The PDK used here is ASAP7 with modified .lib files: the timing, capacitance and power values were changed, while the .lef, .gds and wire RC files are unchanged. All results below are for the modified .lib, and differ from what the original PDK gives.

**config.mk**
```make
export PLATFORM = asap7
export DESIGN_NAME = mem_ctrl
export DESIGN_NICKNAME = d
export VERILOG_FILES = /design/src/rtl/mem_ctrl_pkg.sv /design/src/rtl/rr_arb2.sv /design/src/rtl/mem_ctrl.sv
export SDC_FILE = /design/constraint.sdc
export NUM_CORES = 1
export LEC_CHECK = 0
export ABC_AREA = 0
export ABC_CLOCK_PERIOD_IN_PS = 540
export BC_NLDM_LIB_FILES = /design/modified/asap7sc7p5t_AO_RVT_FF_nldm_211120.lib /design/modified/asap7sc7p5t_INVBUF_RVT_FF_nldm_220122.lib /design/modified/asap7sc7p5t_OA_RVT_FF_nldm_211120.lib /design/modified/asap7sc7p5t_SIMPLE_RVT_FF_nldm_211120.lib /design/modified/asap7sc7p5t_SEQ_RVT_FF_nldm_220123.lib
export CAP_MARGIN = 20
export CORE_UTILIZATION = 40
export CORNER = BC
export CTS_CLUSTER_SIZE = 20
export DETAILED_ROUTE_END_ITERATION = 8
export DONT_BUFFER_PORTS = 1
export PLACE_DENSITY = 0.61
export SYNTH_ARGS = -nofsm -noshare
export SYNTH_HDL_FRONTEND = slang
export SYNTH_SLANG_ARGS = --single-unit
```
**constraint.sdc**
```tcl
# times in ps, capacitances in fF
create_clock -name clk -period 540 [get_ports clk]
set_clock_uncertainty 20 [all_clocks]
set_input_delay 27 -clock clk [delete_from_list [all_inputs] [get_ports clk]]
set_output_delay 27 -clock clk [all_outputs]
set_load 2 [all_outputs]
```
**src/rtl/mem_ctrl_pkg.sv**
```systemverilog
// Shared types and constants for the byte-serial memory controller.
// Holds state encoding, access-length codes and bus widths.
package mem_ctrl_pkg;

    localparam int unsigned ADDR_W = 32;
    localparam int unsigned WORD_W = 32;
    localparam int unsigned BYTE_W = 8;

    localparam logic [1:0] LEN_BYTE = 2'd0;
    localparam logic [1:0] LEN_HALF = 2'd1;
    localparam logic [1:0] LEN_WORD = 2'd2;

    typedef enum logic [1:0] {
        StIdle,
        StIfRd,
        StLsRd,
        StLsWr
    } state_e;

    typedef enum logic {
        GntIf = 1'b0,
        GntLs = 1'b1
    } gnt_e;

    // Codes 2 and 3 both mean a full word.
    function automatic logic [2:0] len_bytes(input logic [1:0] code);
        logic [2:0] n;
        case (code)
            LEN_BYTE: n = 3'd1;
            LEN_HALF: n = 3'd2;
            default:  n = 3'd4;
        endcase
        return n;
    endfunction

endpackage

```
**src/rtl/rr_arb2.sv**
```systemverilog
// Two-way round-robin arbiter; a tie goes to the requester not granted last.
// Grants are combinational and only issued while enabled.
module rr_arb2
    import mem_ctrl_pkg::*;
(
    input  logic clk,
    input  logic rst,
    input  logic en,
    input  logic req_if,
    input  logic req_ls,
    output logic gnt_if,
    output logic gnt_ls
);

    gnt_e last_q;

    always_comb begin
        gnt_if = 1'b0;
        gnt_ls = 1'b0;
        if (en) begin
            if (req_if && req_ls) begin
                if (last_q == GntIf) begin
                    gnt_ls = 1'b1;
                end else begin
                    gnt_if = 1'b1;
                end
            end else begin
                gnt_if = req_if;
                gnt_ls = req_ls;
            end
        end
    end

    always_ff @(posedge clk or negedge rst) begin
        if (!rst) begin
            last_q <= GntIf;
        end else if (gnt_if) begin
            last_q <= GntIf;
        end else if (gnt_ls) begin
            last_q <= GntLs;
        end
    end

endmodule

```
**src/rtl/mem_ctrl.sv**
```systemverilog
// Arbitrates instruction-fetch and load/store requests onto a byte-wide RAM,
// serialising each 1/2/4-byte access one byte per cycle, little-endian.
module mem_ctrl
    import mem_ctrl_pkg::*;
(
    input  logic              clk,
    input  logic              rst,
    input  logic              ifReq,
    input  logic [ADDR_W-1:0] ifAddr,
    input  logic              ifClr,
    output logic              ifDone,
    output logic [WORD_W-1:0] ifData,
    input  logic              lsReq,
    input  logic              lsWrite,
    input  logic [1:0]        lsLen,
    input  logic [ADDR_W-1:0] lsAddr,
    input  logic [WORD_W-1:0] lsWdata,
    output logic              lsDone,
    output logic [WORD_W-1:0] lsRdata,
    output logic [ADDR_W-1:0] ramAddr,
    output logic              ramWr,
    output logic [BYTE_W-1:0] ramDout,
    input  logic [BYTE_W-1:0] ramDin
);

    state_e            state_q, state_d;
    logic [ADDR_W-1:0] ram_addr_q, ram_addr_d;
    logic              ram_wr_q, ram_wr_d;
    logic [BYTE_W-1:0] ram_dout_q, ram_dout_d;
    logic [2:0]        len_q, len_d;
    logic [1:0]        cnt_q, cnt_d;
    logic [WORD_W-1:0] wdata_q, wdata_d;
    logic [WORD_W-1:0] rd_buf_q, rd_buf_d;
    logic              if_done_q, if_done_d;
    logic              ls_done_q, ls_done_d;
    logic [WORD_W-1:0] if_data_q, if_data_d;
    logic [WORD_W-1:0] ls_rdata_q, ls_rdata_d;

    logic       gnt_if, gnt_ls;
    logic       last_byte;
    logic [1:0] cnt_inc;

    // A requester whose done pulse is showing must not be re-granted on its held request.
    rr_arb2 u_arb (
        .clk    (clk),
        .rst    (rst),
        .en     (state_q == StIdle),
        .req_if (ifReq & ~ifClr & ~if_done_q),
        .req_ls (lsReq & ~ls_done_q),
        .gnt_if (gnt_if),
        .gnt_ls (gnt_ls)
    );

    assign last_byte = ({1'b0, cnt_q} == (len_q - 3'd1));
    assign cnt_inc   = cnt_q + 2'd1;

    always_comb begin
        state_d    = state_q;
        ram_addr_d = ram_addr_q;
        ram_wr_d   = 1'b0;
        ram_dout_d = '0;
        len_d      = len_q;
        cnt_d      = cnt_q;
        wdata_d    = wdata_q;
        rd_buf_d   = rd_buf_q;
        if_done_d  = 1'b0;
        ls_done_d  = 1'b0;
        if_data_d  = if_data_q;
        ls_rdata_d = ls_rdata_q;

        unique case (state_q)
            StIdle: begin
                if (gnt_ls) begin
                    ram_addr_d = lsAddr;
                    len_d      = len_bytes(lsLen);
                    wdata_d    = lsWdata;
                    cnt_d      = '0;
                    rd_buf_d   = '0;
                    if (lsWrite) begin
                        state_d    = StLsWr;
                        ram_wr_d   = 1'b1;
                        ram_dout_d = lsWdata[BYTE_W-1:0];
                    end else begin
                        state_d = StLsRd;
                    end
                end else if (gnt_if) begin
                    ram_addr_d = ifAddr;
                    len_d      = 3'd4;
                    cnt_d      = '0;
                    rd_buf_d   = '0;
                    state_d    = StIfRd;
                end
            end

            StIfRd, StLsRd: begin
                if (state_q == StIfRd && ifClr) begin
                    state_d = StIdle;
                end else begin
                    rd_buf_d[{cnt_q, 3'b000} +: BYTE_W] = ramDin;
                    if (last_byte) begin
                        state_d = StIdle;
                        if (state_q == StIfRd) begin
                            if_done_d = 1'b1;
                            if_data_d = rd_buf_d;
                        end else begin
                            ls_done_d  = 1'b1;
                            ls_rdata_d = rd_buf_d;
                        end
                    end else begin
                        ram_addr_d = ram_addr_q + 1'b1;
                        cnt_d      = cnt_inc;
                    end
                end
            end

            StLsWr: begin
                if (last_byte) begin
                    state_d   = StIdle;
                    ls_done_d = 1'b1;
                end else begin
                    ram_wr_d   = 1'b1;
                    ram_addr_d = ram_addr_q + 1'b1;
                    ram_dout_d = wdata_q[{cnt_inc, 3'b000} +: BYTE_W];
                    cnt_d      = cnt_inc;
                end
            end

            default: state_d = StIdle;
        endcase
    end

    always_ff @(posedge clk or negedge rst) begin
        if (!rst) begin
            state_q    <= StIdle;
            ram_addr_q <= '0;
            ram_wr_q   <= 1'b0;
            ram_dout_q <= '0;
            len_q      <= '0;
            cnt_q      <= '0;
            wdata_q    <= '0;
            rd_buf_q   <= '0;
            if_done_q  <= 1'b0;
            ls_done_q  <= 1'b0;
            if_data_q  <= '0;
            ls_rdata_q <= '0;
        end else begin
            state_q    <= state_d;
            ram_addr_q <= ram_addr_d;
            ram_wr_q   <= ram_wr_d;
            ram_dout_q <= ram_dout_d;
            len_q      <= len_d;
            cnt_q      <= cnt_d;
            wdata_q    <= wdata_d;
            rd_buf_q   <= rd_buf_d;
            if_done_q  <= if_done_d;
            ls_done_q  <= ls_done_d;
            if_data_q  <= if_data_d;
            ls_rdata_q <= ls_rdata_d;
        end
    end

    assign ramAddr = ram_addr_q;
    assign ramWr   = ram_wr_q;
    assign ramDout = ram_dout_q;
    assign ifDone  = if_done_q;
    assign ifData  = if_data_q;
    assign lsDone  = ls_done_q;
    assign lsRdata = ls_rdata_q;

endmodule
```
**asap7_excerpts/config.mk**
```make
# Some lines of asap7/config.mk
# A value set with ?= is a default, which the design's own settings replace.
export DONT_USE_CELLS          = *x1p*_ASAP7* *xp*_ASAP7*
export DONT_USE_CELLS          += SDF* ICG*
export IO_PLACER_H             ?= M4
export IO_PLACER_V             ?= M5
export MIN_ROUTING_LAYER       ?= M2
export MIN_CLK_ROUTING_LAYER   ?= M4
export MAX_ROUTING_LAYER       ?= M7
```
**asap7_excerpts/tech.lef**
```lef
# Some lines of asap7/lef/asap7_tech_1x_201209.lef
LAYER M2
  TYPE ROUTING ;
  DIRECTION HORIZONTAL ;
  WIDTH 0.018 ;
  PITCH 0.045 0.036 ;
END M2
LAYER M3
  TYPE ROUTING ;
  DIRECTION VERTICAL ;
  PITCH 0.036 ;
  WIDTH 0.018 ;
END M3
LAYER M4
  TYPE ROUTING ;
  DIRECTION HORIZONTAL ;
  PITCH 0.048 ;
  WIDTH 0.024 ;
END M4
LAYER M5
  TYPE ROUTING ;
  DIRECTION VERTICAL ;
  PITCH 0.048 ;
  WIDTH 0.024 ;
END M5
LAYER M6
  TYPE ROUTING ;
  DIRECTION HORIZONTAL ;
  PITCH 0.064 ;
  WIDTH 0.032 ;
END M6
LAYER M7
  TYPE ROUTING ;
  DIRECTION VERTICAL ;
  PITCH 0.064 ;
  WIDTH 0.032 ;
  TYPE ROUTING ;
  DIRECTION VERTICAL ;
END M7
# Some lines of asap7/lef/asap7sc7p5t_28_R_1x_220121a.lef
SITE asap7sc7p5t
  CLASS CORE ;
  SIZE 0.054 BY 0.270 ;
END asap7sc7p5t
```
**asap7_excerpts/setRC.tcl**
```tcl
# Some lines of asap7/setRC.tcl
# Resistance in kohm and capacitance in fF, per um of wire. Final timing uses extracted values instead.
set_layer_rc -layer M2 -resistance 4.62311E-02 -capacitance 1.84542E-01
set_layer_rc -layer M3 -resistance 3.63251E-02 -capacitance 1.53955E-01
set_layer_rc -layer M4 -resistance 2.03083E-02 -capacitance 1.89434E-01
set_layer_rc -layer M5 -resistance 1.93005E-02 -capacitance 1.71593E-01
set_layer_rc -layer M6 -resistance 1.18619E-02 -capacitance 1.76146E-01
set_layer_rc -layer M7 -resistance 1.25311E-02 -capacitance 1.47030E-01
set_wire_rc -signal -resistance 3.23151E-02 -capacitance 1.73323E-01
set_wire_rc -clock -resistance 5.13971E-02 -capacitance 1.44549E-01
```
**asap7_excerpts/modified/cells.lib**
```liberty
/* modified .lib: these are not the original PDK's values */
/* An excerpt, not the whole library; the values are the modified ones that the flow read. Cells:
   for some kinds of gate, the type with the most instances after synthesis of run 1. It also covers
   part of the worst setup path after synthesis of run 1. Some of that path's arcs have their delay
   table, with only the index points near the path's slews and loads. Where several tables fit an
   arc's edges, the slowest sets its delay; tables that set no delay on this path are left out.
   Further tables are examples, with their first few index points only. Units and nominal
   conditions, the same in each file, are given once. Other cells, attributes and tables are
   omitted. */
/* /design/modified/asap7sc7p5t_AO_RVT_FF_nldm_211120.lib (modified) */
library (asap7sc7p5t_AO_RVT_FF_nldm_211120) {
  delay_model : table_lookup;
  capacitive_load_unit (1,ff);
  leakage_power_unit : "1pW";
  time_unit : "1ps";
  voltage_unit : "1V";
  input_threshold_pct_fall : 50;
  input_threshold_pct_rise : 50;
  nom_voltage : 0.77;
  output_threshold_pct_fall : 50;
  output_threshold_pct_rise : 50;
  slew_lower_threshold_pct_fall : 10;
  slew_lower_threshold_pct_rise : 10;
  slew_upper_threshold_pct_fall : 90;
  slew_upper_threshold_pct_rise : 90;
  lu_table_template (delay_template_7x7_x1) {
    variable_1 : input_net_transition;
    variable_2 : total_output_net_capacitance;
  }
  power_lut_template (power_template_7x7_x1) {
    variable_1 : input_transition_time;
    variable_2 : total_output_net_capacitance;
  }
  cell (AO21x1_ASAP7_75t_R) {
    area : 0.08748;
    leakage_power () {
      value : 50.0292;
    }
    pin (Y) {
      direction : output;
      function : "(A1 * A2) + (B)";
      max_capacitance : 46.08;
      internal_power () {
        related_pin : "B";
        when : "(!A1 * !A2)";
        rise_power (power_template_7x7_x1) {
          index_1 ("5, 10");
          index_2 ("0.72, 1.44");
          values ( \
            "0.122072, 0.127815", \
            "0.11621, 0.120936" \
          );
        }
      }
    }
    pin (A1) {
      direction : input;
      capacitance : 0.527007;
    }
    pin (A2) {
      direction : input;
      capacitance : 0.539047;
    }
    pin (B) {
      direction : input;
      capacitance : 0.539294;
    }
  }
  cell (AOI22x1_ASAP7_75t_R) {
    area : 0.1458;
    pin (Y) {
      direction : output;
      function : "(!A1 * !B1) + (!A1 * !B2) + (!A2 * !B1) + (!A2 * !B2)";
      max_capacitance : 46.08;
      timing () {
        related_pin : "A2";
        timing_sense : negative_unate;
        timing_type : combinational;
        when : "(A1 * !B1 * B2)";
        cell_rise (delay_template_7x7_x1) {
          index_1 ("10, 20");
          index_2 ("0.72, 1.44");
          values ( \
            "19.4909, 23.1486", \
            "24.3823, 29.0181" \
          );
        }
      }
    }
    pin (A1) {
      direction : input;
      capacitance : 1.01907;
    }
    pin (A2) {
      direction : input;
      capacitance : 1.13472;
    }
    pin (B1) {
      direction : input;
      capacitance : 0.937711;
    }
    pin (B2) {
      direction : input;
      capacitance : 1.06128;
    }
  }
}
/* /design/modified/asap7sc7p5t_INVBUF_RVT_FF_nldm_220122.lib (modified) */
library (asap7sc7p5t_INVBUF_RVT_FF_nldm_211120) {
  lu_table_template (delay_template_7x7_x1) {
    variable_1 : input_net_transition;
    variable_2 : total_output_net_capacitance;
  }
  cell (BUFx2_ASAP7_75t_R) {
    area : 0.0729;
    leakage_power () {
      value : 68.7131;
    }
    pin (Y) {
      direction : output;
      function : "A";
      max_capacitance : 92.16;
      timing () {
        related_pin : "A";
        timing_sense : positive_unate;
        timing_type : combinational;
        cell_rise (delay_template_7x7_x1) {
          index_1 ("5, 10");
          index_2 ("1.44, 2.88, 5.76");
          values ( \
            "25.4093, 29.9887, 38.1089", \
            "28.4625, 33.0302, 41.1553" \
          );
        }
      }
    }
    pin (A) {
      direction : input;
      capacitance : 0.703991;
    }
  }
  cell (INVx1_ASAP7_75t_R) {
    area : 0.04374;
    leakage_power () {
      value : 16.6343;
    }
    pin (Y) {
      direction : output;
      function : "!A";
      max_capacitance : 46.08;
      timing () {
        related_pin : "A";
        timing_sense : negative_unate;
        timing_type : combinational;
        cell_rise (delay_template_7x7_x1) {
          index_1 ("5, 10, 20");
          index_2 ("0.72, 1.44, 2.88");
          values ( \
            "9.42095, 13.0031, 20.0176", \
            "12.1019, 16.0535, 23.0364", \
            "15.896, 21.1449, 29.416" \
          );
        }
      }
    }
    pin (A) {
      direction : input;
      capacitance : 0.861482;
    }
  }
}
/* /design/modified/asap7sc7p5t_OA_RVT_FF_nldm_211120.lib (modified) */
library (asap7sc7p5t_OA_RVT_FF_nldm_211120) {
  lu_table_template (delay_template_7x7_x1) {
    variable_1 : input_net_transition;
    variable_2 : total_output_net_capacitance;
  }
  power_lut_template (power_template_7x7_x1) {
    variable_1 : input_transition_time;
    variable_2 : total_output_net_capacitance;
  }
  cell (OA21x2_ASAP7_75t_R) {
    area : 0.10206;
    leakage_power () {
      value : 66.3001;
    }
    pin (Y) {
      direction : output;
      function : "(A1 * B) + (A2 * B)";
      max_capacitance : 92.16;
      timing () {
        related_pin : "A1";
        timing_sense : positive_unate;
        timing_type : combinational;
        cell_rise (delay_template_7x7_x1) {
          index_1 ("5, 10");
          index_2 ("1.44, 2.88");
          values ( \
            "19.0939, 22.1833", \
            "20.8781, 23.9682" \
          );
        }
      }
      internal_power () {
        related_pin : "B";
        when : "(!A1 * A2)";
        rise_power (power_template_7x7_x1) {
          index_1 ("5, 10, 20");
          index_2 ("1.44, 2.88, 5.76");
          values ( \
            "0.298485, 0.312298, 0.327691", \
            "0.290374, 0.303271, 0.319482", \
            "0.283836, 0.293065, 0.29875" \
          );
        }
      }
    }
    pin (A1) {
      direction : input;
      capacitance : 0.760579;
    }
    pin (A2) {
      direction : input;
      capacitance : 0.797643;
    }
    pin (B) {
      direction : input;
      capacitance : 0.782675;
    }
  }
}
/* /design/modified/asap7sc7p5t_SIMPLE_RVT_FF_nldm_211120.lib (modified) */
library (asap7sc7p5t_SIMPLE_RVT_FF_nldm_250407) {
  lu_table_template (delay_template_7x7) {
    variable_1 : input_net_transition;
    variable_2 : total_output_net_capacitance;
  }
  cell (AND3x1_ASAP7_75t_R) {
    area : 0.08748;
    cell_leakage_power : 45.1376;
    leakage_power () {
      value : 45.1376;
    }
    pin (Y) {
      direction : output;
      function : "(A * B * C)";
      max_capacitance : 46.08;
      timing () {
        related_pin : "A";
        timing_sense : positive_unate;
        timing_type : combinational;
        cell_rise (delay_template_7x7) {
          index_1 ("5, 10, 20");
          index_2 ("0.72, 1.44, 2.88");
          values ( \
            "28.2205, 32.8071, 40.6389", \
            "30.4704, 35.0314, 42.8511", \
            "34.93, 39.515, 47.3593" \
          );
        }
      }
    }
    pin (A) {
      direction : input;
      capacitance : 0.803586;
    }
    pin (B) {
      direction : input;
      capacitance : 0.75331;
    }
    pin (C) {
      direction : input;
      capacitance : 0.793863;
    }
  }
  cell (NAND2x1_ASAP7_75t_R) {
    area : 0.08748;
    cell_leakage_power : 43.0835;
    leakage_power () {
      value : 43.0835;
    }
    pin (Y) {
      direction : output;
      function : "(!A) + (!B)";
      max_capacitance : 46.08;
      timing () {
        related_pin : "A";
        timing_sense : negative_unate;
        timing_type : combinational;
        cell_rise (delay_template_7x7) {
          index_1 ("5, 10, 20");
          index_2 ("0.72, 1.44");
          values ( \
            "12.0977, 15.2212", \
            "14.6546, 17.7968", \
            "19.1791, 22.9178" \
          );
        }
      }
    }
    pin (A) {
      direction : input;
      capacitance : 1.2732;
    }
    pin (B) {
      direction : input;
      capacitance : 1.27505;
    }
  }
  cell (NOR2x1_ASAP7_75t_R) {
    area : 0.08748;
    cell_leakage_power : 28.4412;
    leakage_power () {
      value : 28.4412;
    }
    pin (Y) {
      direction : output;
      function : "(!A * !B)";
      max_capacitance : 46.08;
      timing () {
        related_pin : "A";
        timing_sense : negative_unate;
        timing_type : combinational;
        cell_rise (delay_template_7x7) {
          index_1 ("5, 10, 20");
          index_2 ("0.72, 1.44, 2.88");
          values ( \
            "11.6009, 14.8308, 21.148", \
            "13.6847, 17.0176, 23.3664", \
            "16.3692, 20.343, 27.3976" \
          );
        }
      }
    }
    pin (A) {
      direction : input;
      capacitance : 1.34001;
    }
    pin (B) {
      direction : input;
      capacitance : 1.35815;
    }
  }
  cell (OR2x2_ASAP7_75t_R) {
    area : 0.08748;
    cell_leakage_power : 53.3995;
    leakage_power () {
      value : 53.3995;
    }
    pin (Y) {
      direction : output;
      function : "(A) + (B)";
      max_capacitance : 92.16;
    }
    pin (A) {
      direction : input;
      capacitance : 0.510966;
    }
    pin (B) {
      direction : input;
      capacitance : 0.509117;
    }
  }
  cell (OR3x1_ASAP7_75t_R) {
    area : 0.08748;
    pin (Y) {
      direction : output;
      function : "(A) + (B) + (C)";
      max_capacitance : 46.08;
      timing () {
        related_pin : "C";
        timing_sense : positive_unate;
        timing_type : combinational;
        cell_fall (delay_template_7x7) {
          index_1 ("20, 40, 80");
          index_2 ("0.72, 1.44, 2.88, 5.76");
          values ( \
            "41.7668, 46.5434, 54.5099, 68.3347", \
            "46.5374, 51.4716, 59.6681, 73.6883", \
            "53.9847, 59.1206, 67.5586, 81.8817" \
          );
        }
      }
    }
    pin (A) {
      direction : input;
      capacitance : 0.581789;
    }
    pin (B) {
      direction : input;
      capacitance : 0.545736;
    }
    pin (C) {
      direction : input;
      capacitance : 0.575179;
    }
  }
  cell (OR4x1_ASAP7_75t_R) {
    area : 0.10206;
    pin (Y) {
      direction : output;
      function : "(A) + (B) + (C) + (D)";
      max_capacitance : 46.08;
      timing () {
        related_pin : "B";
        timing_sense : positive_unate;
        timing_type : combinational;
        cell_fall (delay_template_7x7) {
          index_1 ("20, 40, 80");
          index_2 ("1.44, 2.88, 5.76, 11.52");
          values ( \
            "55.5287, 64.3237, 79.1491, 105.564", \
            "62.9367, 71.8648, 86.8909, 113.355", \
            "74.418, 83.5692, 98.9, 125.918" \
          );
        }
      }
      timing () {
        related_pin : "C";
        timing_sense : positive_unate;
        timing_type : combinational;
        cell_fall (delay_template_7x7) {
          index_1 ("20, 40, 80, 160");
          index_2 ("0.72, 1.44, 2.88, 5.76");
          values ( \
            "51.7455, 57.104, 65.9117, 80.7315", \
            "57.3091, 62.8701, 71.7882, 86.7656", \
            "65.996, 71.7016, 80.9085, 96.1947", \
            "81.2855, 87.3417, 96.9318, 112.661" \
          );
        }
      }
      timing () {
        related_pin : "D";
        timing_sense : positive_unate;
        timing_type : combinational;
        cell_fall (delay_template_7x7) {
          index_1 ("40, 80, 160");
          index_2 ("1.44, 2.88, 5.76");
          values ( \
            "61.8968, 70.816, 85.7311", \
            "68.4126, 77.5545, 92.7916", \
            "79.6523, 89.234, 105.012" \
          );
        }
      }
    }
    pin (A) {
      direction : input;
      capacitance : 0.584668;
    }
    pin (B) {
      direction : input;
      capacitance : 0.546144;
    }
    pin (C) {
      direction : input;
      capacitance : 0.544977;
    }
    pin (D) {
      direction : input;
      capacitance : 0.561094;
    }
  }
  cell (TIEHIx1_ASAP7_75t_R) {
    area : 0.04374;
    cell_leakage_power : 0.631338;
    leakage_power () {
      value : 0.631338;
    }
    pin (H) {
      direction : output;
      function : "1";
    }
  }
  cell (XNOR2x2_ASAP7_75t_R) {
    area : 0.16038;
    cell_leakage_power : 80.2698;
    leakage_power () {
      value : 80.2698;
    }
    pin (Y) {
      direction : output;
      function : "(A * B) + (!A * !B)";
      max_capacitance : 92.16;
      timing () {
        related_pin : "A";
        timing_sense : non_unate;
        timing_type : combinational;
        cell_rise (delay_template_7x7) {
          index_1 ("5, 10, 20");
          index_2 ("1.44, 2.88, 5.76");
          values ( \
            "33.7985, 37.4944, 44.1298", \
            "35.6818, 39.3865, 46.0152", \
            "38.978, 42.678, 49.3238" \
          );
        }
      }
    }
    pin (A) {
      direction : input;
      capacitance : 1.2554;
    }
    pin (B) {
      direction : input;
      capacitance : 1.17663;
    }
  }
}
/* /design/modified/asap7sc7p5t_SEQ_RVT_FF_nldm_220123.lib (modified) */
library (asap7sc7p5t_SEQ_RVT_FF_nldm_220123) {
  lu_table_template (delay_template_7x7) {
    variable_1 : input_net_transition;
    variable_2 : total_output_net_capacitance;
  }
  power_lut_template (passive_power_template_7x1) {
    variable_1 : input_transition_time;
  }
  cell (DFFASRHQNx1_ASAP7_75t_R) {
    area : 0.37908;
    leakage_power () {
      value : 110.589;
    }
    pin (QN) {
      direction : output;
      function : "IQN";
      max_capacitance : 46.08;
      timing () {
        related_pin : "CLK";
        timing_sense : non_unate;
        timing_type : rising_edge;
        cell_fall (delay_template_7x7) {
          index_1 ("5, 10, 20");
          index_2 ("2.88, 5.76");
          values ( \
            "58.4457, 70.4874", \
            "60.3681, 72.4061", \
            "63.8739, 75.9125" \
          );
        }
      }
    }
    pin (CLK) {
      direction : input;
      capacitance : 0.488057;
      internal_power () {
        when : "(!D * !RESETN * !SETN * !QN)";
        rise_power (passive_power_template_7x1) {
          index_1 ("5, 10, 20");
          values ( \
            "0.464955, 0.458227, 0.451711" \
          );
        }
      }
    }
    pin (D) {
      direction : input;
      capacitance : 0.604726;
    }
    pin (RESETN) {
      direction : input;
      capacitance : 0.778822;
    }
    pin (SETN) {
      direction : input;
      capacitance : 1.12953;
    }
    ff (IQN,IQNN) {
      clear : "!SETN";
      clocked_on : "CLK";
      next_state : "!D";
      preset : "!RESETN";
    }
  }
}
```
Results with the modified .lib:
======== The excerpt's cells in the synthesized netlist of run 1 ========
cells by type
  cell              number  total area (um^2)
  DFFASRHQNx1       179     67.855
  INVx1             151     6.605
  AO21x1            143     12.510
  OA21x2            89      9.083
  NOR2x1            65      5.686
  BUFx2             59      4.301
  NAND2x1           44      3.849
  OR2x2             42      3.674
  AND3x1            34      2.974
  OR4x1             23      2.347
  OR3x1             23      2.012
  AOI22x1           11      1.604
  XNOR2x2           1       0.160
  TIEHIx1           1       0.044
  other types (25)  185     22.351
  all cells         1050    145.056

======== Worst setup path after synthesis of run 1, arc by arc ========
Ideal clock, no wire load.
launch
  path type ............................... register -> register
  launch clock arrival .................... 0.0 ps
arcs
  cell         arc        edge in and out  input transition (ps)  load capacitance (fF)  arc delay (ps)
  DFFASRHQNx1  CLK to QN  rise to fall     0.0                    4.95                   65.2
  OR4x1        C to Y     fall to fall     45.8                   2.65                   71.7
  OR4x1        B to Y     fall to fall     37.8                   2.99                   71.6
  OR4x1        D to Y     fall to fall     40.7                   1.85                   64.6
  OR3x1        C to Y     fall to fall     30.4                   1.47                   49.3
  AO21x1       A2 to Y    fall to fall     24.1                   1.13                   38.6
  AOI22x1      A2 to Y    fall to rise     19.5                   0.60                   23.4
end of the path
  data arrival time ....................... 384.4 ps
  required time ........................... 496.8 ps
  slack ................................... 112.4 ps

Results with the modified .lib:
==> flow_metrics.py, run 1 <==
metrics = {
    "outcome": {
        "run_status": "finished, final reports clean",
    },
    "floorplanning": {
        "dieArea_um2": 443,
        "die_y_um": 21.0,
        "design.core.area_um2": 359,
        "fp-row-count": 70,
        "io-pin-count": 219,
        "chipWidth_um": 21.0,
        "initial_utilization": 0.404,
    },
    "power_and_ir_drop": {
        "powerDensity_nw_per_um2": 18300,
        "final_power_mw": 3.54,
        "irDropWorstVdd_mv": 7.26,
        "total_leakage_power_nw": 61.6,
    },
    "synth": {
        "yosysSeqAreaShare": 0.468,
        "synth_area_leader_cell": "DFFASRHQNx1",
        "synth.cell_area_um2": 145,
        "ys.flop_type": "DFFASRHQNx1",
        "asyncSetResetFlopFracSynth": 1.00,
        "synth.distinct_cells": 39,
        "number_of_synthesized_register_bits": 179,
        "postSynthCellCount": 1050,
        "syn_area_per_cell_um2": 0.138,
        "synth.top_cells.by_area": "DFFASRHQNx1, AO21x1, OA21x2",
        "yosys.area.top_type_share": 0.468,
        "synth_warnings": 1,
    },
    "sta": {
        "tns_ps": 0,
        "finalMaxSlewViolations": 0,
        "max_slew_margin": 0.389,
        "setup_viol": 0,
        "layout_min_cycle_time_ps": 540,
        "timing_worst_slew_pin_value_ps": 196,
        "fmaxAchievable_mhz": 1850,
        "final-hold-violation-count": 0,
        "final_min_period_over_clock_period": 1.00,
    },
    "critical_path": {
        "endpoint_kind": "flop",
        "path_depth": 10,
        "worst_ep_required_ps": 661,
        "ff2ff_setup_slack_ps": 0.1,
        "path_max_fanout": 28,
        "critical_path.most_common_cell": "BUFx2",
        "startpoint_type": "flop",
        "critical_path.slowest_cell": "OR4x2",
        "reg2regPathDepth": 10,
        "critical_path_arrival_ps": 661,
        "critical_path.n_buffers_inverters": 5,
        "critPathMaxStageDelay_ps": 92,
        "critical_path.cell_chain": "INVx2 > OR4x2 > BUFx4f > AO21x1 > OAI21x1 > BUFx2 > AO21x1 > BUFx2 > AOI22x1 > BUFx2",
        "path_delay_family": "buffers and inverters",
        "crit_type": "flop to flop",
    },
    "detailed_routing": {
        "drc_errors": 0,
        "dr.pass1.iters": 4,
        "per_cell_via_count_in_the_routed_design": 6.98,
        "dr_total_vias": 12700,
        "count_of_antenna_violating_nets_left_after_detailed_routing": 0,
        "drt_iter0_markers": 248,
        "drt-wirelength-per-cell_um": 2.23,
        "drt-total-wl_mm": 4.05,
    },
    "hold_path": {
        "hold_depth": 7,
        "timing.hold.worst.class": "input port to flop",
    },
    "global_routing": {
        "track_usage": 0.0993,
        "grt_max_degree": 180,
        "grt_pass1_vias": 10400,
        "grt_first_pass_wirelength_mm": 5.51,
        "globalRoute.totalOverflow": 0,
    },
    "place": {
        "place_area_um2": 152,
        "numPortBuffers": 0,
        "detailed_placement_wirelength_estimate_mm": 2.45,
        "place_congestion": 0.561,
    },
    "clock_network": {
        "clock_tree.htree_level_count": 4,
        "cts_setup_buffers": 0,
        "cts_buffer_depth": 2,
        "cts_tree": "built",
        "cts_made_buffers": 17,
        "path_clk_slew_ps": 30,
        "cts.sink_count": 179,
        "clk-insertion-delay-late_ps": 147,
        "root_buffer": "BUFx4",
    },
    "final_layout": {
        "final_layout_size_suffix_gt1_frac": 0.433,
        "fill_cells": 1749,
        "finish.instance_area_um2": 193,
        "syn2layout_area_growth_pct": 33.2,
        "final_nets": 1775,
        "antenna-diode-count": 0,
    },
    "run": {
        "max-cap-violations": 0,
    },
}
cell families (layout without fill, tap and decap cells):
kind of cell              count (synthesis)  count (layout)  synth area share
AOI/OAI and AO/OA                       356             356             0.264
buffers and inverters                   237             685            0.0942
and+or+nand+nor                         276             276             0.173
xor gates and xnor gates                  1               1           0.00111
DFF                                     179             179             0.468
other                                     1             179          0.000302
final cells by class:
cell class / instances / area (um2) / share of cell area
Tie cell: 179 / 7.83 / 0.0405
Clock inverter: 13 / 0.948 / 0.00490
Timing Repair Buffer: 498 / 38.2 / 0.198
Tap cell: 140 / 4.08 / 0.0211
Multi-Input combinational cell: 633 / 63.7 / 0.329
Clock buffer: 19 / 3.81 / 0.0197
Sequential cell: 179 / 67.9 / 0.351
Inverter: 155 / 6.87 / 0.0355
per-stage QoR:
stage	worst slack (ps)	hold WS (ps)	cells	util
finish	0.126	4.29	1816	0.538
global route	-13.0	1.99	1816	0.538
CTS	4.59	-115	1611	0.493
detailed placement	32.7	-7.12	1309	0.424
global placement	38.2	-7.43	1309	0.424
floorplan	112	-14.1	1228	-
power breakdown:
part	switching, mW	total (mW)	leakage (nW)	internal, mW
combinational	0.883	1.76	46.8	0.875
sequential	0.234	1.37	11.7	1.14
clock	0.209	0.408	3.18	0.200
total	1.33	3.54	61.6	2.21
synthesized netlist by cell type, drive strengths merged (11+ instances only):
master	number
OR2	42
OR4	23
AND4	14
INV	155
NOR2	66
AO21	144
NAND2	45
DFFASRHQN	179
AO32	20
AND3	34
AO22	11
OR3	23
AND2	23
AOI22	11
AOI21	16
OAI22	33
BUF	82
OA21	89
tightest hold or removal path, stage by stage:
cell and delay [ps]:
AO21x1 26, OAI21x1 9, BUFx2 26, AO21x1 27, BUFx2 28, AOI22x1 14, BUFx2 31
cells in the final DEF (no fill, tap or decap), types with 33 or more instances in the layout:
cell type / count
AND3x1: 33
AO21x1: 143
BUFx2: 470
DFFASRHQNx1: 179
INVx1: 152
NAND2x1: 43
NOR2x1: 65
OA21x2: 89
OAI22x1: 33
OR2x2: 42
TIEHIx1: 179
registers in the layout (all words and copies together) (netlist names):
name / cells
ramWr: 1
lsRdata: 32
ramAddr: 32
u_arb.last_q: 1
cnt_q: 2
wdata_q: 32
ramDout: 8
rd_buf_q: 32
len_q: 3
lsDone: 1
ifDone: 1
state_q: 2
ifData: 32
timing repair:
item / 4_1_cts / 5_1_grt
hold buffers: 270 / 202
endpoints found under the hold margin: 356 / 99
endpoints found under the setup margin: 0 / 25
per-layer routing:
layer | wire (um) | up-vias | share of wire | track usage
M2 | 1360 | 6831 | 0.34 | 0.223
M6 | 1 | 2 | 0.00025 | 0
M4 | 492 | 189 | 0.12 | 0.0392
M7 | 3 | - | 0.00074 | 0
M1 | - | 4591 | - | -
M5 | 167 | 4 | 0.041 | 0.0252
M3 | 2020 | 1059 | 0.50 | 0.199
final timing paths:
check	startpoint	to
max	ifDone	ramAddr[16]
min	ifAddr[1]	ramAddr[1]
max reg2reg	ifDone	ramAddr[16]
min reg2reg	rd_buf_q[19]	rd_buf_q[19]
max in group asynchronous	rst	wdata_q[17]
min in group asynchronous	rst	ifData[6]
No activity file was read; power rests on OpenSTA's default activity.
==> inputs of run 2 (changes only) <==
--- a/config.mk
+++ b/config.mk
@@ -15,6 +15,7 @@
 export DETAILED_ROUTE_END_ITERATION = 8
 export DONT_BUFFER_PORTS = 1
 export PLACE_DENSITY = 0.61
+export RECOVER_POWER = 100
 export SYNTH_ARGS = -nofsm -noshare
 export SYNTH_HDL_FRONTEND = slang
 export SYNTH_SLANG_ARGS = --single-unit
Results with the modified .lib:
==> flow_metrics.py, run 2 (synthesis gave the netlist of run 1 again) <==
metrics = {
    "final_layout": {
        "final_common_cell": "BUFx2",
        "final_nets": 1775,
        "syn2layout_area_growth_pct": 32.6,
        "mostFrequentLayoutCells": "BUFx2, DFFASRHQNx1, TIEHIx1",
        "fill_cells": 1754,
        "multi_input_area_um2": 63.7,
        "antenna-diode-count": 0,
        "final_layout_size_suffix_gt1_frac": 0.433,
        "seqCellArea_um2": 67.9,
        "finalNonFillerCells": 1816,
        "post_layout_utilization_of_the_core": 0.536,
    },
    "critical_path": {
        "critPathMaxStageDelay_ps": 92,
        "regToRegStartpoint": "ifDone",
        "path_max_fanout": 28,
        "critPathLaunch": "ifDone",
        "critical_path.cell_chain": "INVx2 > OR4x2 > BUFx4f > AO21x1 > OAI21x1 > BUFx2 > AO21x1 > BUFx2 > AOI22x1 > BUFx2",
        "critical_path.slowest_cell": "OR4x2",
        "critical_path_arrival_ps": 662,
        "critical_path.most_common_cell": "BUFx2",
        "crit_type": "flop to flop",
        "startpoint_type": "flop",
        "worst_ep_required_ps": 661,
        "endpoint_kind": "flop",
    },
    "floorplanning": {
        "die_y_um": 21.0,
        "design.core.area_um2": 359,
        "initial_utilization": 0.404,
        "chipWidth_um": 21.0,
        "fp-row-count": 70,
        "dieArea_um2": 443,
        "io-pin-count": 219,
    },
    "sta": {
        "layout_min_cycle_time_ps": 541,
        "tns_ps": -1.03,
        "max_slew_margin": -0.219,
        "final_min_period_over_clock_period": 1.00,
        "fmaxAchievable_mhz": 1850,
        "setup_viol": 1,
        "post-route-worst-setup-slack_ps": -1.03,
        "worst_hold_slack_ps": 4.81,
        "timing_worst_slew_pin_value_ps": 390,
        "final-hold-violation-count": 0,
        "finalMaxSlewViolations": 60,
    },
    "clock_network": {
        "root_buffer": "BUFx4",
        "cts.sink_count": 179,
        "cts_made_buffers": 17,
        "cts_tree": "built",
        "cts_setup_buffers": 0,
        "clock_tree.htree_level_count": 4,
        "clk-insertion-delay-late_ps": 148,
        "path_clk_slew_ps": 30,
        "cts_buffer_depth": 2,
    },
    "detailed_routing": {
        "per_cell_via_count_in_the_routed_design": 7.01,
        "drc_errors": 0,
        "dr.pass1.iters": 4,
        "drt_iter0_markers": 278,
        "drt-wirelength-per-cell_um": 2.23,
        "dr_wl_m4_um": 514,
        "count_of_antenna_violating_nets_left_after_detailed_routing": 0,
        "dr_wl_m3_mm": 2.01,
        "dr_total_vias": 12700,
        "drt-total-wl_mm": 4.05,
        "routed_length_on_m2_mm": 1.35,
    },
    "place": {
        "dp.cells": 1309,
        "place_congestion": 0.561,
        "detailed_placement_wirelength_estimate_mm": 2.45,
        "numPortBuffers": 0,
    },
    "hold_path": {
        "timing.hold.worst.class": "input port to flop",
        "hp-start": "ifAddr[1]",
    },
    "global_routing": {
        "grt_first_pass_wirelength_mm": 5.51,
        "track_usage": 0.0993,
        "grt_pass1_vias": 10400,
        "grt_max_degree": 180,
        "globalRoute.totalOverflow": 0,
    },
    "power_and_ir_drop": {
        "irDropWorstVdd_mv": 7.27,
        "powerDensity_nw_per_um2": 18400,
        "final_power_mw": 3.54,
        "total_leakage_power_nw": 60.9,
    },
    "outcome": {
        "failing_checks": "max-slew violations, negative setup slack",
        "run_status": "finished with violations",
    },
    "run": {
        "max-cap-violations": 0,
    },
}
[run 2: changes by cell type in the layout (fill, tap and decap cells not counted)]
cell	before	now
BUFx3	18	19
BUFx8	2	0
BUFx4	1	3
BUFx2	470	471
BUFx24	3	1
[run 2: routing by layer]
metal,track usage,part of all wire
M5,0.0252,0.041
M3,0.199,0.50
M6,0,0.00025
M2,0.223,0.33
M7,0,0.00074
M4,0.0392,0.13
[run 2: worst paths after layout]
path | end | cells after the start | slack, ps
max | ramAddr[16] | 10 | -1
max reg2reg | ramAddr[16] | 10 | -1
min | ramAddr[1] | 7 | 5
min in group asynchronous | ifData[6] | 6 | 97
max in group asynchronous | lsDone | 8 | 18
min reg2reg | rd_buf_q[19] | 1 | 33
[run 2: stage by stage]
stage | cell area, um2 | setup WS, ps
floorplan | 153 | 112
global placement | 152 | 38.2
detailed placement | 152 | 32.7
CTS | 177 | 4.59
global route | 192 | -13.0
finish | 192 | -1.03
[run 2: power by group]
group | internal, mW | leakage [nW] | switching (mW) | total (mW)
logic | 0.872 | 46.0 | 0.883 | 1.76
clock network | 0.199 | 3.18 | 0.209 | 0.408
registers | 1.14 | 11.7 | 0.234 | 1.38
[run 2: repair_timing]
| item | CTS | global route |
|---|---|---|
| endpoints found under the hold margin | 356 | 99 |
| endpoints found under the setup margin | 0 | 25 |
| hold buffers | 270 | 202 |
[run 2: critical path, delay by kind of cell, from the launching register on]
family | cells | cell delay [ps]
simple gates | 1 | 92
flops | 1 | 70
compound gates | 4 | 123
buf+inv | 5 | 214
[run 2: cell type report]
class	count	area share
clock buffers	19	0.0198
clock inverters	13	0.00493
inverters	155	0.0357
multi-input cells	633	0.331
flip-flops and latches	179	0.353
well taps	140	0.0212
tie cells	179	0.0407
repair buffers	498	0.194
==> inputs of run 3 (changes only) <==
--- a/config.mk
+++ b/config.mk
@@ -16,6 +16,7 @@
 export DONT_BUFFER_PORTS = 1
 export PLACE_DENSITY = 0.61
 export RECOVER_POWER = 100
+export REMOVE_ABC_BUFFERS = 1
 export SYNTH_ARGS = -nofsm -noshare
 export SYNTH_HDL_FRONTEND = slang
 export SYNTH_SLANG_ARGS = --single-unit
Results with the modified .lib:
==> flow_metrics.py, run 3 (synthesis gave the netlist of run 1 again) <==
metrics = {
    "clock_network": {
        "cts.sink_count": 179,
        "clk-insertion-delay-late_ps": 146,
        "clock_tree.htree_level_count": 4,
        "cts_made_buffers": 17,
        "root_buffer": "BUFx4",
        "path_clk_slew_ps": 31,
        "cts_buffer_depth": 2,
        "cts_tree": "built",
    },
    "power_and_ir_drop": {
        "final_power_mw": 3.61,
        "irDropWorstVdd_mv": 5.76,
        "total_leakage_power_nw": 60.5,
        "powerDensity_nw_per_um2": 18900,
    },
    "critical_path": {
        "critical_path.n_buffers_inverters": 6,
        "critical_path.most_common_cell": "BUFx2",
        "worst_ep_required_ps": 647,
        "path_delay_family": "buffers and inverters",
        "crit_type": "flop to flop",
        "critPathMaxStageDelay_ps": 67,
        "startpoint_type": "flop",
        "path_max_fanout": 18,
        "critical_path_arrival_ps": 640,
        "critical_path.slowest_cell": "DFFASRHQNx1",
        "critical_path.cell_chain": "INVx2 > OR4x2 > BUFx4f > AND4x1 > BUFx2 > AOI21x1 > BUFx2 > OA211x2 > BUFx2 > AOI21x1 > BUFx2",
        "endpoint_kind": "flop",
    },
    "floorplanning": {
        "initial_utilization": 0.404,
        "chipWidth_um": 21.0,
        "design.core.area_um2": 359,
        "dieArea_um2": 443,
        "io-pin-count": 219,
        "die_y_um": 21.0,
        "fp-row-count": 70,
    },
    "sta": {
        "final-hold-violation-count": 0,
        "max_slew_margin": -0.246,
        "final_min_period_over_clock_period": 0.988,
        "setup_viol": 0,
        "fmaxAchievable_mhz": 1880,
        "timing_worst_slew_pin_value_ps": 399,
        "post-route-worst-setup-slack_ps": 6.75,
        "layout_min_cycle_time_ps": 533,
        "finalMaxSlewViolations": 184,
    },
    "outcome": {
        "run_status": "finished with violations",
        "failing_checks": "max-slew violations",
    },
    "detailed_routing": {
        "dr_total_vias": 12200,
        "drt_iter0_markers": 251,
        "drt-wirelength-per-cell_um": 2.12,
        "drc_errors": 0,
        "per_cell_via_count_in_the_routed_design": 6.80,
        "dr.pass1.iters": 4,
        "drt-total-wl_mm": 3.82,
        "count_of_antenna_violating_nets_left_after_detailed_routing": 0,
    },
    "global_routing": {
        "track_usage": 0.0967,
        "grt_max_degree": 180,
        "busiest_layer": "M2",
        "globalRoutem3Util": 0.198,
        "m2_usage": 0.213,
        "grt_pass1_vias": 10500,
        "grt_first_pass_wirelength_mm": 5.41,
        "grt_use_m4": 0.0356,
        "globalRoute.totalOverflow": 0,
    },
    "place": {
        "detailed_placement_wirelength_estimate_mm": 2.31,
        "place_congestion": 0.537,
        "dp_worst_setup_slack_ps": 44.3,
        "place_area_um2": 152,
        "numPortBuffers": 0,
    },
    "final_layout": {
        "final_common_cell": "BUFx2",
        "finish.instance_area_um2": 191,
        "mostFrequentLayoutCells": "BUFx2, DFFASRHQNx1, TIEHIx1",
        "final_layout_size_suffix_gt1_frac": 0.424,
        "fill_cells": 1857,
        "antenna-diode-count": 0,
        "final_nets": 1757,
        "syn2layout_area_growth_pct": 31.8,
    },
    "run": {
        "max-cap-violations": 0,
    },
    "hold_path": {
        "timing.hold.worst.class": "input port to flop",
    },
}
run 3: worst min-delay path, stage by stage:
cell and delay (ps):
BUFx2 21, AND3x1 21, AOI211x1 17, BUFx2 31, AO21x1 24, AOI22x1 16, BUFx2 33
run 3: path summary, 6_finish.rpt:
check,start,end,slack (ps),cells past startpoint
max,ifDone,ramAddr[28],7,11
min,lsAddr[18],ramAddr[18],2,7
max reg2reg,ifDone,ramAddr[28],7,11
min reg2reg,rd_buf_q[20],rd_buf_q[20],33,1
max in group asynchronous,rst,wdata_q[10],87,7
min in group asynchronous,rst,lsRdata[31],85,6
run 3: final cells by class:
cell class,count,area (um2),area share
Clock buffer,25,4.83,0.0252
Sequential cell,179,67.9,0.355
Inverter,155,6.85,0.0358
Clock inverter,7,0.467,0.00244
Tap cell,140,4.08,0.0214
Timing Repair Buffer,479,35.6,0.186
Tie cell,179,7.83,0.0410
Multi-Input combinational cell,634,63.6,0.333
run 3: what timing repair did:
item                                    CTS  global route
setup buffers                             0             3
hold buffers                            269           185
endpoints found under the hold margin   356           124
endpoints found under the setup margin    0             2
run 3: through the flow:
| step | utilization | TNS (ps) | hold WS, ps | instances |
|---|---|---|---|---|
| after floorplan | - | -21228 | -14.1 | 1146 |
| after global placement | 0.424 | 0 | -5.51 | 1306 |
| after detailed placement | 0.424 | 0 | -6.17 | 1306 |
| after CTS | 0.494 | 0 | -85.1 | 1607 |
| after global routing | 0.532 | -3.88 | 0.812 | 1798 |
| final | 0.532 | 0 | 2.14 | 1798 |
run 3: where the power goes:
group          internal (mW)  switching, mW
logic                  0.898          0.911
clock network          0.237          0.200
registers               1.14          0.219
total                   2.28           1.33
run 3: metal layers:
metal  vias to the layer above  wire length, um
M1                        4556                -
M2                        6679             1320
M3                         849             1950
M4                         149              398
M5                           0              149
M6                           0                0
M7                           -                0
